==> src/rtl/intc_pkg.sv <==
// Shared types and constants for the vectored interrupt controller.
//   intc_state_e    : trap handshake state (IDLE / ENTRY / ACTIVE)
//   INTC_DEB_CYCLES : default debounce stable-count
//   DEB_CNT_W       : width of the per-source debounce counter
package intc_pkg;

  typedef enum logic [1:0] {
    IDLE   = 2'd0,
    ENTRY  = 2'd1,
    ACTIVE = 2'd2
  } intc_state_e;

  localparam int unsigned INTC_DEB_CYCLES = 16;
  localparam int unsigned DEB_CNT_W       = $clog2(INTC_DEB_CYCLES + 1);

endpackage

==> src/rtl/intc_src_cond.sv <==
// Per-source conditioning: synchroniser, optional debounce filter and
// event detection (falling edge or level-high).
// Optional feature macro: INTC_DEBOUNCE_EN (debounce on edge-mode sources).
// Ports:
//   clk, rst_n : clock, asynchronous active-low reset
//   src        : raw source, asynchronous to clk
//   evt_c      : combinational event flag for the pending logic
module intc_src_cond
  import intc_pkg::*;
#(
  parameter int unsigned SYNC_STAGES = 2,
  parameter bit          IS_EDGE     = 1'b1
`ifdef INTC_DEBOUNCE_EN
  , parameter int unsigned DEB_CYCLES = INTC_DEB_CYCLES
`endif
) (
  input  logic clk,
  input  logic rst_n,
  input  logic src,
  output logic evt_c
);

  // Edge sources idle high (active-low keys), level sources idle low.
  localparam logic RST_VAL = IS_EDGE;

  logic [SYNC_STAGES-1:0] sync_q;
  logic                   cond;

  // Metastability synchroniser.
  always_ff @(posedge clk or negedge rst_n) begin
    if (!rst_n) sync_q <= {SYNC_STAGES{RST_VAL}};
    else        sync_q <= {sync_q[SYNC_STAGES-2:0], src};
  end

`ifdef INTC_DEBOUNCE_EN
  if (IS_EDGE) begin : g_deb
    logic [DEB_CNT_W-1:0] cnt_q;
    logic                 filt_q;

    // Filtered level follows the synchroniser only after DEB_CYCLES
    // consecutive samples that differ from the current filtered value.
    always_ff @(posedge clk or negedge rst_n) begin
      if (!rst_n) begin
        cnt_q  <= '0;
        filt_q <= 1'b1;
      end else if (sync_q[SYNC_STAGES-1] == filt_q) begin
        cnt_q <= '0;
      end else if (cnt_q == DEB_CNT_W'(DEB_CYCLES - 1)) begin
        filt_q <= sync_q[SYNC_STAGES-1];
        cnt_q  <= '0;
      end else begin
        cnt_q <= cnt_q + DEB_CNT_W'(1);
      end
    end

    assign cond = filt_q;
  end else begin : g_nodeb
    assign cond = sync_q[SYNC_STAGES-1];
  end
`else
  assign cond = sync_q[SYNC_STAGES-1];
`endif

  if (IS_EDGE) begin : g_edge
    logic hist_q;

    // History flop for falling-edge detection.
    always_ff @(posedge clk or negedge rst_n) begin
      if (!rst_n) hist_q <= RST_VAL;
      else        hist_q <= cond;
    end

    assign evt_c = hist_q & ~cond;
  end else begin : g_level
    assign evt_c = cond;
  end

endmodule

==> src/rtl/intc_vec_ctrl.sv <==
// Parametrised vectored interrupt controller: conditions NUM_SRC async
// sources, latches pending bits, picks the highest-numbered enabled
// pending source and runs the IDLE/ENTRY/ACTIVE handshake with the core.
// Optional feature macro: INTC_DEBOUNCE_EN (debounce on edge-mode sources).
// Ports:
//   clk, rst_n      : clock, asynchronous active-low reset
//   src_i           : raw interrupt sources
//   irq_en_i        : per-source enable mask
//   int_mstatus_mie : global interrupt enable
//   mret_en         : core executing mret
//   trap_entry_en   : one-cycle take-trap pulse
//   trap_exit_en    : trap exit strobe (follows mret_en)
//   int_index       : claimed source id, stable while active
//   active_o        : handler in progress
//   pending_o       : raw pending bits
module intc_vec_ctrl
  import intc_pkg::*;
#(
  parameter int unsigned         NUM_SRC     = 8,
  parameter int unsigned         IDX_W       = 4,
  parameter int unsigned         SYNC_STAGES = 2,
  parameter logic [NUM_SRC-1:0]  EDGE_MASK   = NUM_SRC'(8'h0F),
  parameter int unsigned         DEB_CYCLES  = INTC_DEB_CYCLES
) (
  input  logic               clk,
  input  logic               rst_n,
  input  logic [NUM_SRC-1:0] src_i,
  input  logic [NUM_SRC-1:0] irq_en_i,
  input  logic               int_mstatus_mie,
  input  logic               mret_en,
  output logic               trap_entry_en,
  output logic               trap_exit_en,
  output logic [IDX_W-1:0]   int_index,
  output logic               active_o,
  output logic [NUM_SRC-1:0] pending_o
);

  // Elaboration-time parameter sanity check.
  if ((NUM_SRC < 2) || (NUM_SRC > 16) || ((2 ** IDX_W) < NUM_SRC) ||
      (SYNC_STAGES < 2) || (DEB_CYCLES == 0) ||
      (DEB_CYCLES >= (2 ** DEB_CNT_W))) begin : g_param_check
    $error("intc_vec_ctrl: illegal parameter combination");
  end

  intc_state_e        state_q;
  logic [NUM_SRC-1:0] evt_c;
  logic [NUM_SRC-1:0] req_c;
  logic [NUM_SRC-1:0] clr_c;
  logic [IDX_W-1:0]   win_c;
  logic               claim_c;

  // One conditioning channel per source.
  for (genvar g = 0; g < NUM_SRC; g++) begin : g_src
    intc_src_cond #(
      .SYNC_STAGES (SYNC_STAGES),
      .IS_EDGE     (EDGE_MASK[g])
`ifdef INTC_DEBOUNCE_EN
      , .DEB_CYCLES (DEB_CYCLES)
`endif
    ) u_cond (
      .clk   (clk),
      .rst_n (rst_n),
      .src   (src_i[g]),
      .evt_c (evt_c[g])
    );
  end

  assign req_c = pending_o & irq_en_i;

  // Fixed priority: ascending scan so the highest source number wins.
  always_comb begin
    win_c = '0;
    for (int i = 0; i < NUM_SRC; i++) begin
      if (req_c[i]) win_c = IDX_W'(i);
    end
  end

  assign claim_c = (|req_c) && int_mstatus_mie && (state_q == IDLE);
  assign clr_c   = claim_c ? (NUM_SRC'(1) << win_c) : '0;

  // Pending bits: a new event in the claim cycle keeps the bit set.
  always_ff @(posedge clk or negedge rst_n) begin
    if (!rst_n) pending_o <= '0;
    else        pending_o <= (pending_o & ~clr_c) | evt_c;
  end

  // Trap handshake FSM with registered outputs.
  always_ff @(posedge clk or negedge rst_n) begin
    if (!rst_n) begin
      state_q       <= IDLE;
      trap_entry_en <= 1'b0;
      int_index     <= '0;
      active_o      <= 1'b0;
    end else begin
      trap_entry_en <= 1'b0;
      active_o      <= (state_q == ACTIVE);
      case (state_q)
        IDLE: begin
          if (claim_c) begin
            int_index     <= win_c;
            trap_entry_en <= 1'b1;
            state_q       <= ENTRY;
          end
        end
        ENTRY:   state_q <= ACTIVE;
        ACTIVE:  if (mret_en) state_q <= IDLE;
        default: state_q <= IDLE;
      endcase
    end
  end

  assign trap_exit_en = mret_en;

endmodule

==> config.mk <==
export PLATFORM = asap7
export DESIGN_NAME = intc_vec_ctrl
export DESIGN_NICKNAME = d
export VERILOG_FILES = /design/src/rtl/intc_pkg.sv /design/src/rtl/intc_src_cond.sv /design/src/rtl/intc_vec_ctrl.sv
export SDC_FILE = /design/constraint.sdc
export NUM_CORES = 1
export LEC_CHECK = 0
export BUFFER_PORTS_ARGS = -buffer_cell BUFx2_ASAP7_75t_R
export CORE_MARGIN = 1.5
export CORE_UTILIZATION = 58
export CORNER = WC
export CTS_CLUSTER_SIZE = 8
export DETAILED_ROUTE_END_ITERATION = 8
export PLACE_DENSITY = 0.85
export SLEW_MARGIN = 20
export SYNTH_ARGS = -nofsm -noshare
export SYNTH_HDL_FRONTEND = slang
export SYNTH_SLANG_ARGS = --single-unit
export TNS_END_PERCENT = 30
==> constraint.sdc <==
# times in ps, capacitances in fF
create_clock -name clk -period 650 [get_ports clk]
set_input_delay 130 -clock clk [delete_from_list [all_inputs] [get_ports clk]]
set_output_delay 130 -clock clk [all_outputs]
set_load 5 [all_outputs]
# == Word-level counts from Yosys, hierarchy flattened ==
# Index checks and enable logic that the tools add are counted.
# word_totals
output_inout_bits,15
elab_cells,53
reg_bits,36
in_bits,20
# op_classes
eq_ne,4
reduce_logical,6
bitwise_logic,12
muxes,13
n_shift,1
# op_table
operator,n
8-bit AND,2
4-bit two-way mux,4
2-bit two-way mux,4
8-bit two-way mux,1
8-bit NOT,1
8-bit OR,1
8-bit OR reduction,1
"1-bit by 4-bit << shifter with 8-bit output, first input constant",1
2-bit case mux with 3 select lines,1
1-bit AND,4
"2-bit != test, second input constant",2
1-bit NOT,4
2-bit AND reduction,2
1-bit two-way mux,3
"2-bit by 1-bit == test with 1-bit output, second input constant",1
"2-bit == test, second input constant",1
1-bit logical AND,2
2-bit logical NOT,1

# == Logic depth before layout (Yosys ltp) ==
# Gate-level depths: netlist (run 1).
# depth
word_depth,13
mapped_depth,6
mapped_depth_nobuf,5

# == Hierarchy ==
# From an unflattened synthesis (run 1), not the netlist that was laid out.
# hier_totals
hier_cells,142
area_unflattened_um2,22.439
# by_module_without_submodules
mod,cells_each,seq_area_each_um2,area_per_inst_um2,instances
intc_vec_ctrl,94,5.686,12.816,1
intc_src_cond (g_src[0].u_cond ...),7,1.137,1.458,4
intc_src_cond (g_src[4].u_cond ...),5,0.758,0.948,4

# == Least setup slack after synthesis (run 1) ==
# No wires, ideal clock.
# synth_timing
path_type,reg2reg
start,register pending_o[3]
end,register int_index[0]
setup_ps,34.1
path_stages_with_launch,6
arrival_time_ps,348.0
n_path_buf,0
path_slack_ps,268.0
synth_period_minus_slack_ps,382.0
t_required_ps,615.9
path_cell_list,DFFASRHQNx1 -> INVx3 -> AO22x2 -> OR5x1 -> NAND2x2 -> OA21x2
# synth_between
elab_chain_len,6
word_cells_on_any_way,10
classes_between,5 x mux; 1 x bitwise; 4 x reduce/logical
# synth_rtl
item,line_no,rtl
"start, declared",intc_vec_ctrl.sv:35,output logic [NUM_SRC-1:0] pending_o
"start signal, assigned",intc_vec_ctrl.sv:84,else pending_o <= (pending_o & ~clr_c) | evt_c;
8-bit AND *,intc_vec_ctrl.sv:68,assign req_c = pending_o & irq_en_i;
2-bit two-way mux,intc_vec_ctrl.sv:74,if (req_c[i]) win_c = IDX_W'(i);
4-bit two-way mux (4 in series),intc_vec_ctrl.sv:74,
"end signal, assigned",intc_vec_ctrl.sv:100,int_index <= win_c;
"end, declared",intc_vec_ctrl.sv:33,"output logic [IDX_W-1:0] int_index,"
# Every way passes the cells marked *; elsewhere a longest branch is shown, timed or not.
# A chain may end at the register's enable or synchronous reset.

# == Worst setup path after layout (run 1) ==
# layout_timing
start,register pending_o[2]
end,output port pending_o[2]
# No word-level cell between the ends.

==> flow_summary_export.csv, run 1 <==
group,metric,value,unit
synth,async_reset_ff_share,100,%
job,maxCapViolCount,0,
layout,multiInputGateArea,5.61,um^2
min_path,hold_path.startpoint,"src_i[6]",
route,wl_m3,176,um
floorplan,design.core.area,33.7,um^2
clock_tree,clockBufferDepth,2,
route,topRoutingLayerUsed,"M5",
synth,yosys_warnings,1,
placed_design,routabilityCongestion,0.481,
clock_tree,clkTransAtPathRegs,50,ps
clock_tree,clk_latency,77,ps
floorplan,num_rows,21,
critical_path,cp-startpoint,"pending_o[2]",
sta,skew,9.38,ps
placed_design,portBuffers,33,
critical_path,r2r-start,"pending_o[2]",
pwr,power.leakage,219,nW
route,wl_m2,107,um
clock_tree,cts_hold_buf,0,
route,routed_via_density,5.50,
clock_tree,htree_levels,2,
critical_path,critPathRequiredTime,520,ps
route,firstDrtPassIters,2,
synth,yosys.area_share.simple,10.9,%
synth,synth_comb_area_leader,"compound AO/OA/AOI/OAI gates",
synth,syn_avg_cell_area,0.168,um^2
synth,syn_area,20.8,um^2
critical_path,arrival,276,ps
layout,nFillCells,162,
sta,fin_tns_setup,0,ps
route,vias,1308,
clock_tree,cts_setup_buffers,0,
critical_path,start_kind,"flip-flop",
layout,final_cells,238,
outcome,status,"finished, final reports clean",
sta,setup_viol,0,
sta,max_freq,2460,MHz
floorplan,start_util,61.7,%
synth,synth-adder-area-share,0,%
synth,netlist_instances,124,
route,drc_errors,0,
synth,synth.distinct_cells,27,
synth,ys.flop_type,"DFFASRHQNx1",
synth,ys_seq_elements,35,
synth,synth_xor_area_share,0,%
sta,hold_viol,0,
clock_tree,cts.sinks,35,
sta,slew_violations,0,
critical_path,crit_type,"reg -> out",
global_routing,grt-ovfl-total,0,
layout,final_common_cell,"BUFx2",
sta,finalCritPeriodShare,62.4,%
floorplan,die-area,80.8,um^2
placed_design,dp_cells,230,
global_routing,grtUsageTotal,5.80,%
layout,nNetsFinal,215,
min_path,hold_path_class,"in -> reg",
global_routing,grt_start_max_net_pins,36,
clock_tree,cts_resized,0,
route,drt_iter0_drc,27,
sta,worst_pin_slew,175,ps
critical_path,cp_max_fo,5,
floorplan,boundaryPins,35,
global_routing,grt_pass1_wl,584,um
sta,finalWorstPathRequiredPeriod,406,ps
layout,register_area,13.3,um^2
layout,area_growth,27.1,%
sta,holdWs,47.3,ps
sta,rsz0062_at_grt,"no",
pwr,total_power,0.116,mW
layout,layout_common_cells,"BUFx2 (39), DFFASRHQNx1 (35), TIEHIx1 (35)",
clock_tree,clockRootBuffer,"BUFx2",
critical_path,cp-end-kind,"primary output",
global_routing,grt_pass1_vias,1332,
synth,synth_seq_area_share,63.8,%
sta,relSlewSlack,45.2,%
synth,synth_compound_area_share,16.1,%
pwr,max-vdd-ir-drop,1.60,mV
clock_tree,cts-buffers-inserted,5,
route,antenna_left,0,
placed_design,hpwl,283,um
route,wl_per_cell,1.46,um
clock_tree,cts_tree,"built",
route,route.m4.wl,37,um
layout,layout-drive-gt1-share,32.7,%
floorplan,die_w,8.99,um
route,routed_wl,347,um
floorplan,dieHeight,8.99,um
pwr,p_per_area,4370,mW/mm^2
layout,antenna_cells,0,
## where the power goes
group          internal (mW)  switching [mW]
Combinational         0.0122          0.0202
Sequential            0.0505         0.00385
Clock                 0.0135          0.0151
## per-layer routing
metal | global-route usage [%] | up-vias
M1 | - | 496
M2 | 10.5 | 709
M3 | 11.5 | 74
M4 | 3.65 | 29
M5 | 3.08 | 0
M6 | 0 | 0
M7 | 0 | -
## flip-flops by register name, indices dropped and copies added (netlist names)
name / count
trap_entry_en: 1
g_src.u_cond.sync_q: 16
int_index: 3
pending_o: 8
g_src.u_cond.g_edge.hist_q: 4
state_q: 2
active_o: 1
## layout make-up
cell class / instances / share of cell area [%]
clock buffer: 8 / 2.70
timing repair buffer: 33 / 9.16
sequential: 35 / 50.2
inverter: 33 / 6.07
multi-input combinational: 51 / 21.2
tie: 36 / 5.96
tap: 42 / 4.64
## synth_stat cells, types with 2 or more instances
master       number  area share [%]
INVx1            25             5.3
AND2x2            7             2.9
AOI22x1           4             2.8
OA22x2            2             1.4
DFFASRHQNx1      35              64
AND3x1            4             1.7
NAND2x1           5             2.1
AO22x1            2             1.3
INVx2             6             1.7
OA21x2            2            0.98
OR3x1             2            0.84
BUFx2             3             1.1
AND4x2            2             1.1
AO221x1           2             1.4
OAI21x1           7             3.9
AO21x1            4             1.7
OAI22x1           2             1.4
## cells by family after synthesis
family	count (synthesis)
buf+inv	36
flops	35
compound gates	27
simple gates	24
other cells	2
## path summary, 6_finish.rpt
check                                                 to  slack [ps]  depth (start not counted)
max in group asynchronous  g_src[0].u_cond.g_edge.hist_q         482                          1
hold reg to reg                g_src[7].u_cond.sync_q[1]          57                          1
setup / recovery                            pending_o[2]         244                          2
setup reg to reg                            int_index[0]         259                          5
hold / removal                 g_src[6].u_cond.sync_q[0]          47                          1
min in group asynchronous      g_src[4].u_cond.sync_q[0]          71                          1
## worst max-delay path, stage by stage (launching register included)
cell and delay [ps]:
DFFASRHQNx1 123, INVx4 27, BUFx2 47
## through the flow
| stage | setup WS, ps | util, % | area, um^2 |
|---|---|---|---|
| after floorplan | 268 | - | 22.3 |
| after global placement | 235 | 76.3 | 25.7 |
| after detailed placement | 230 | 76.3 | 25.7 |
| after CTS | 242 | 78.4 | 26.4 |
| after global routing | 232 | 78.4 | 26.4 |
| final | 244 | 78.4 | 26.4 |
Power figures use the tool's default switching activity.
==> inputs of run 2 (changes only) <==
--- a/config.mk
+++ b/config.mk
@@ -7,11 +7,11 @@
 export LEC_CHECK = 0
 export BUFFER_PORTS_ARGS = -buffer_cell BUFx2_ASAP7_75t_R
 export CORE_MARGIN = 1.5
-export CORE_UTILIZATION = 58
+export CORE_UTILIZATION = 49
 export CORNER = WC
 export CTS_CLUSTER_SIZE = 8
 export DETAILED_ROUTE_END_ITERATION = 8
-export PLACE_DENSITY = 0.85
+export PLACE_DENSITY = 0.77
 export SLEW_MARGIN = 20
 export SYNTH_ARGS = -nofsm -noshare
 export SYNTH_HDL_FRONTEND = slang
==> constraint.sdc (replaced) <==
# times in ps, capacitances in fF
create_clock -name clk -period 330 [get_ports clk]
set_input_delay 66 -clock clk [delete_from_list [all_inputs] [get_ports clk]]
set_output_delay 66 -clock clk [all_outputs]
set_load 5 [all_outputs]
==> flow_summary_export.csv, run 2 (synthesis results as in run 1) <==
group,metric,value,unit
sta,max_freq,2870,MHz
sta,skew,7.30,ps
critical_path,crit_type,"reg -> reg",
global_routing,grtUsageTotal,6.10,%
floorplan,dieHeight,9.51,um
layout,nNetsFinal,254,
layout,layout_common_cells,"BUFx2 (60), DFFASRHQNx1 (35), TIEHIx1 (35)",
critical_path,cp-end-kind,"flip-flop",
critical_path,r2r-start,"pending_o[1]",
route,wl_per_cell,1.48,um
clock_tree,cts_tree,"built",
sta,worst_pin_slew,191,ps
critical_path,start_kind,"flip-flop",
sta,relSlewSlack,40.3,%
layout,area_growth,48.9,%
placed_design,routabilityCongestion,0.499,
placed_design,portBuffers,33,
floorplan,design.core.area,40.2,um^2
layout,largest-register,"g_src.u_cond.sync_q",
clock_tree,clockBufferDepth,2,
sta,worst_slack,-18.0,ps
sta,finalCritPeriodShare,105,%
route,drc_errors,0,
route,drt_iter0_drc,18,
layout,antenna_cells,0,
clock_tree,clockRootBuffer,"BUFx2",
sta,finalWorstPathRequiredPeriod,348,ps
floorplan,start_util,51.7,%
floorplan,num_rows,23,
global_routing,grt_start_max_net_pins,26,
clock_tree,clk_latency,77,ps
layout,largest_reg_flops,16,
min_path,hold_path_class,"in -> reg",
global_routing,grt_pass1_wl,679,um
pwr,total_power,0.250,mW
layout,reg.largest.list,"g_src.u_cond.sync_q x16, pending_o x8, g_src.u_cond.g_edge.hist_q x4",
clock_tree,cts-buffers-inserted,5,
global_routing,grt_pass1_vias,1490,
route,routed_via_density,5.36,
critical_path,critPathRequiredTime,386,ps
route,vias,1506,
floorplan,boundaryPins,35,
sta,setup_viol,12,
pwr,power.leakage,328,nW
floorplan,die-area,90.5,um^2
route,firstDrtPassIters,2,
layout,final_cells,281,
layout,layout-drive-gt1-share,44.3,%
pwr,p_per_area,8070,mW/mm^2
placed_design,hpwl,328,um
route,routed_wl,417,um
clock_tree,cts.sinks,35,
sta,holdWs,6.48,ps
clock_tree,htree_levels,2,
placed_design,dp_cells,259,
critical_path,arrival,404,ps
clock_tree,clkTransAtPathRegs,50,ps
sta,rsz0062_at_grt,"yes",
pwr,max-vdd-ir-drop,3.31,mV
route,antenna_left,0,
global_routing,grt-ovfl-total,0,
sta,hold_viol,0,
critical_path,cp_max_fo,4,
min_path,hold_path.startpoint,"src_i[5]",
floorplan,die_w,9.51,um
job,maxCapViolCount,0,
layout,final_common_cell,"BUFx2",
outcome,status,"complete, but fails checks",
critical_path,cp-startpoint,"pending_o[1]",
outcome,violations,"setup timing",
sta,slew_violations,0,
[run 2: report_power, final]
part / total, mW / switching [mW] / internal (mW)
combinational: 0.0810 / 0.0446 / 0.0362
clock: 0.0630 / 0.0320 / 0.0310
sequential: 0.106 / 0.00637 / 0.0995
total: 0.250 / 0.0829 / 0.167
[run 2: repair_timing]
item,4_1_cts,5_1_grt
hold buffers,8,5
pin swaps,2,0
endpoints found under the setup margin,16,17
endpoints found under the hold margin,8,5
setup buffers,1,0
gates resized for setup,32,11
cloned,0,0
[run 2: final cells by class]
type                       instances  area (um^2)
sequential                        35         13.3
fill                             177         9.29
timing repair buffer              72         6.72
multi-input combinational         51         5.63
inverter                          33         1.60
tie                               36         1.57
tap                               46         1.34
clock buffer                       7        0.744
clock inverter                     1       0.0729
[run 2: through the flow]
stage | setup TNS (ps) | area (um^2) | setup WS, ps | util, %
after floorplan | -136 | 22.3 | -49.3 | -
after global placement | -8.21 | 27.7 | -4.84 | 68.7
after detailed placement | -39.7 | 27.7 | -12.0 | 68.7
after CTS | -114 | 30.1 | -15.3 | 74.8
after global routing | -255 | 31.0 | -25.0 | 76.9
final | -102 | 31.0 | -18.0 | 76.9
[run 2: path summary, 6_finish.rpt]
kind	end	slack (ps)	cells after the start
setup reg to reg	int_index[0]	-18	5
hold reg to reg	g_src[7].u_cond.sync_q[1]	61	1
setup / recovery	int_index[0]	-18	5
min in group asynchronous	g_src[5].u_cond.sync_q[0]	11	1
max in group asynchronous	int_index[1]	186	2
hold / removal	g_src[5].u_cond.sync_q[0]	6	2
[run 2: metal layers]
metal | vias up | wire length (um) | track usage, %
M6 | 0 | 0 | 0
M3 | 82 | 223 | 13.3
M1 | 574 | - | -
M2 | 822 | 128 | 10.9
M7 | - | 0 | 0
M4 | 28 | 44 | 3.15
M5 | 0 | 19 | 2.46
[run 2: worst max-delay path, cell delays in order, from the launching register on]
cell	delay [ps]
DFFASRHQNx1	104
INVx2	18
AO22x2	42
OR5x1	97
NAND2x2	30
OA21x2	36
==> inputs of run 3 (changes only) <==
--- a/config.mk
+++ b/config.mk
@@ -5,6 +5,7 @@
 export SDC_FILE = /design/constraint.sdc
 export NUM_CORES = 1
 export LEC_CHECK = 0
+export ABC_AREA = 1
 export BUFFER_PORTS_ARGS = -buffer_cell BUFx2_ASAP7_75t_R
 export CORE_MARGIN = 1.5
 export CORE_UTILIZATION = 49
==> flow_summary_export.csv, run 3 <==
group,metric,value,unit
global_routing,grt_pass1_wl,623,um
sta,hold_viol,0,
sta,max_freq,2850,MHz
layout,largest-register,"g_src.u_cond.sync_q",
sta,slew_violations,0,
floorplan,boundaryPins,35,
synth,yosys_warnings,1,
placed_design,placed_cell_area,27.8,um^2
synth,synth.distinct_cells,19,
synth,synth_most_common_cell,"DFFASRHQNx1",
synth,ys.flop_type,"DFFASRHQNx1",
job,maxCapViolCount,0,
route,drc_errors,0,
sta,setup_viol,16,
layout,nFillCells,181,
pwr,power.leakage,302,nW
layout,antenna_cells,0,
sta,rsz0062_at_grt,"yes",
pwr,max-vdd-ir-drop,3.86,mV
critical_path,cp_slowest_cell,"DFFASRHQNx1",
layout,largest_reg_flops,16,
synth,netlist_instances,128,
global_routing,grt_pass1_vias,1416,
global_routing,grtUsageTotal,5.56,%
sta,relSlewSlack,58.2,%
route,routed_via_density,4.88,
layout,reg.largest.list,"g_src.u_cond.sync_q x16, pending_o x8, g_src.u_cond.g_edge.hist_q x4",
sta,worst_slack,-21.3,ps
route,drt_iter0_drc,2,
clock_tree,cts-buffers-inserted,5,
floorplan,start_util,51.7,%
route,firstDrtPassIters,2,
layout,layout_common_cells,"BUFx2 (56), DFFASRHQNx1 (35), TIEHIx1 (35)",
min_path,hold_path_class,"in -> reg",
synth,syn_area,20.8,um^2
route,antenna_left,0,
synth,ys_seq_elements,35,
global_routing,grt-ovfl-total,0,
floorplan,dieHeight,9.52,um
layout,layout-drive-gt1-share,45.0,%
critical_path,cp-end-kind,"flip-flop",
sta,finalWorstPathRequiredPeriod,351,ps
layout,area_growth,46.2,%
route,wl_per_cell,1.34,um
floorplan,num_rows,23,
synth,syn_avg_cell_area,0.163,um^2
critical_path,reg2reg_depth,8,
route,routed_wl,381,um
clock_tree,cts.sinks,35,
layout,finish.instance_area,30.4,um^2
sta,worst_pin_slew,134,ps
sta,holdWs,9.14,ps
sta,skew,7.73,ps
critical_path,start_kind,"flip-flop",
clock_tree,clockBufferDepth,2,
outcome,violations,"setup timing",
critical_path,critPathRequiredTime,377,ps
critical_path,crit_type,"reg -> reg",
layout,nNetsFinal,257,
global_routing,grt_start_max_net_pins,21,
placed_design,routabilityCongestion,0.517,
clock_tree,clockRootBuffer,"BUFx2",
route,vias,1387,
floorplan,die-area,90.6,um^2
critical_path,worstPathCellList,"NOR2x1 -> BUFx3 -> OAI21x1 -> AOI21x1 -> BUFx3 -> OR2x2 -> OAI21x1 -> NAND2x1",
critical_path,cpPeakStageDelay,108,ps
critical_path,arrival,398,ps
outcome,status,"complete, but fails checks",
placed_design,hpwl,305,um
synth,async_reset_ff_share,100,%
clock_tree,htree_levels,2,
sta,finalCritPeriodShare,106,%
critical_path,cp_max_fo,2,
clock_tree,cts_tree,"built",
min_path,hold_depth,2,
floorplan,design.core.area,40.2,um^2
synth,synth_common_cells,"DFFASRHQNx1 (35), INVx1 (31), OAI21x1 (14)",
clock_tree,clk_latency,77,ps
synth,yosys.area.top_type,"DFFASRHQNx1",
pwr,p_per_area,8710,mW/mm^2
synth,synth_seq_area_share,63.7,%
floorplan,die_w,9.52,um
pwr,total_power,0.265,mW
clock_tree,clkTransAtPathRegs,49,ps
synth,ys_top_cells_by_area,"DFFASRHQNx1 (64%), OAI21x1 (7.8%), INVx1 (6.5%)",
synth,netlist.area_leader.share,63.7,%
placed_design,portBuffers,33,
layout,final_common_cell,"BUFx2",
-- run 3: changes by cell type after synthesis, sizes merged, moves of 3 or more --
cell,delta
AND4,-3
OAI21,+7
AOI22,-4
AND2,-3
NAND2,+11
AO22,-3
AO21,-3
INV,+4
OR2,+3
AND3,-4
-- run 3: timing repair --
action / CTS / global route
setup endpoints to repair: 18 / 19
hold endpoints to repair: 11 / 0
pin swaps: 7 / 4
gates cloned: 0 / 0
setup buffers: 2 / 1
resized for setup: 14 / 24
hold buffers: 9 / 0
-- run 3: path summary, 6_finish.rpt --
kind | start | endpoint | slack [ps]
setup reg to reg | pending_o[2] | pending_o[5] | -21
setup / recovery | pending_o[2] | pending_o[5] | -21
max in group asynchronous | rst_n | active_o | 175
hold reg to reg | g_src[3].u_cond.sync_q[0] | g_src[3].u_cond.sync_q[1] | 58
hold / removal | src_i[7] | g_src[7].u_cond.sync_q[0] | 9
min in group asynchronous | rst_n | pending_o[1] | 12
-- run 3: kinds of logic (layout without fill, tap and decap cells) --
| group | count (synthesis) | after routing | synth area share, % |
|---|---|---|---|
| flops | 35 | 35 | 63.7 |
| buf+inv | 39 | 115 | 9.17 |
| simple gates | 30 | 30 | 14.8 |
| other cells | 2 | 36 | 0.420 |
| compound gates | 22 | 22 | 11.9 |
-- run 3: through the flow --
step           setup slack [ps]  TNS, ps  utilization [%]  cells
5_1_grt                   -31.7     -401             75.6    284
3_5_place_dp              -21.4     -154             69.2    264
2_1_floorplan             -40.1     -267                -    162
6_report                  -21.3     -189             75.6    284
3_3_place_gp              -17.5     -106             69.2    264
4_1_cts                   -19.9     -243             73.8    283
-- run 3: area by class of cell --
| cell class | instances | area (um^2) | share of cell area (%) |
|---|---|---|---|
| clock buffer | 8 | 0.714 | 2.35 |
| tie | 36 | 1.57 | 5.17 |
| sequential | 35 | 13.3 | 43.6 |
| timing repair buffer | 70 | 5.90 | 19.4 |
| multi-input combinational | 52 | 5.79 | 19.0 |
| inverter | 37 | 1.84 | 6.04 |
| tap | 46 | 1.34 | 4.41 |
-- run 3: critical path: cells and delay by family, from the launching register on --
kind | cells | cell delay [ps]
flip-flops | 1 | 108
AND/OR/NAND/NOR | 3 | 85
buffers and inverters | 2 | 68
AO/OA/AOI/OAI | 3 | 59
-- run 3: power breakdown --
part / switching (mW) / total (mW) / internal, mW
logic: 0.0563 / 0.0994 / 0.0429
clock network: 0.0300 / 0.0566 / 0.0265
registers: 0.00668 / 0.109 / 0.102
-- run 3: metal layers --
metal | vias up | wire length (um) | global-route usage, %
M1 | 549 | - | -
M2 | 745 | 115 | 8.89
M3 | 70 | 218 | 13.0
M4 | 23 | 31 | 2.97
M5 | 0 | 16 | 2.13
M6 | 0 | 0 | 0
M7 | - | 0 | 0
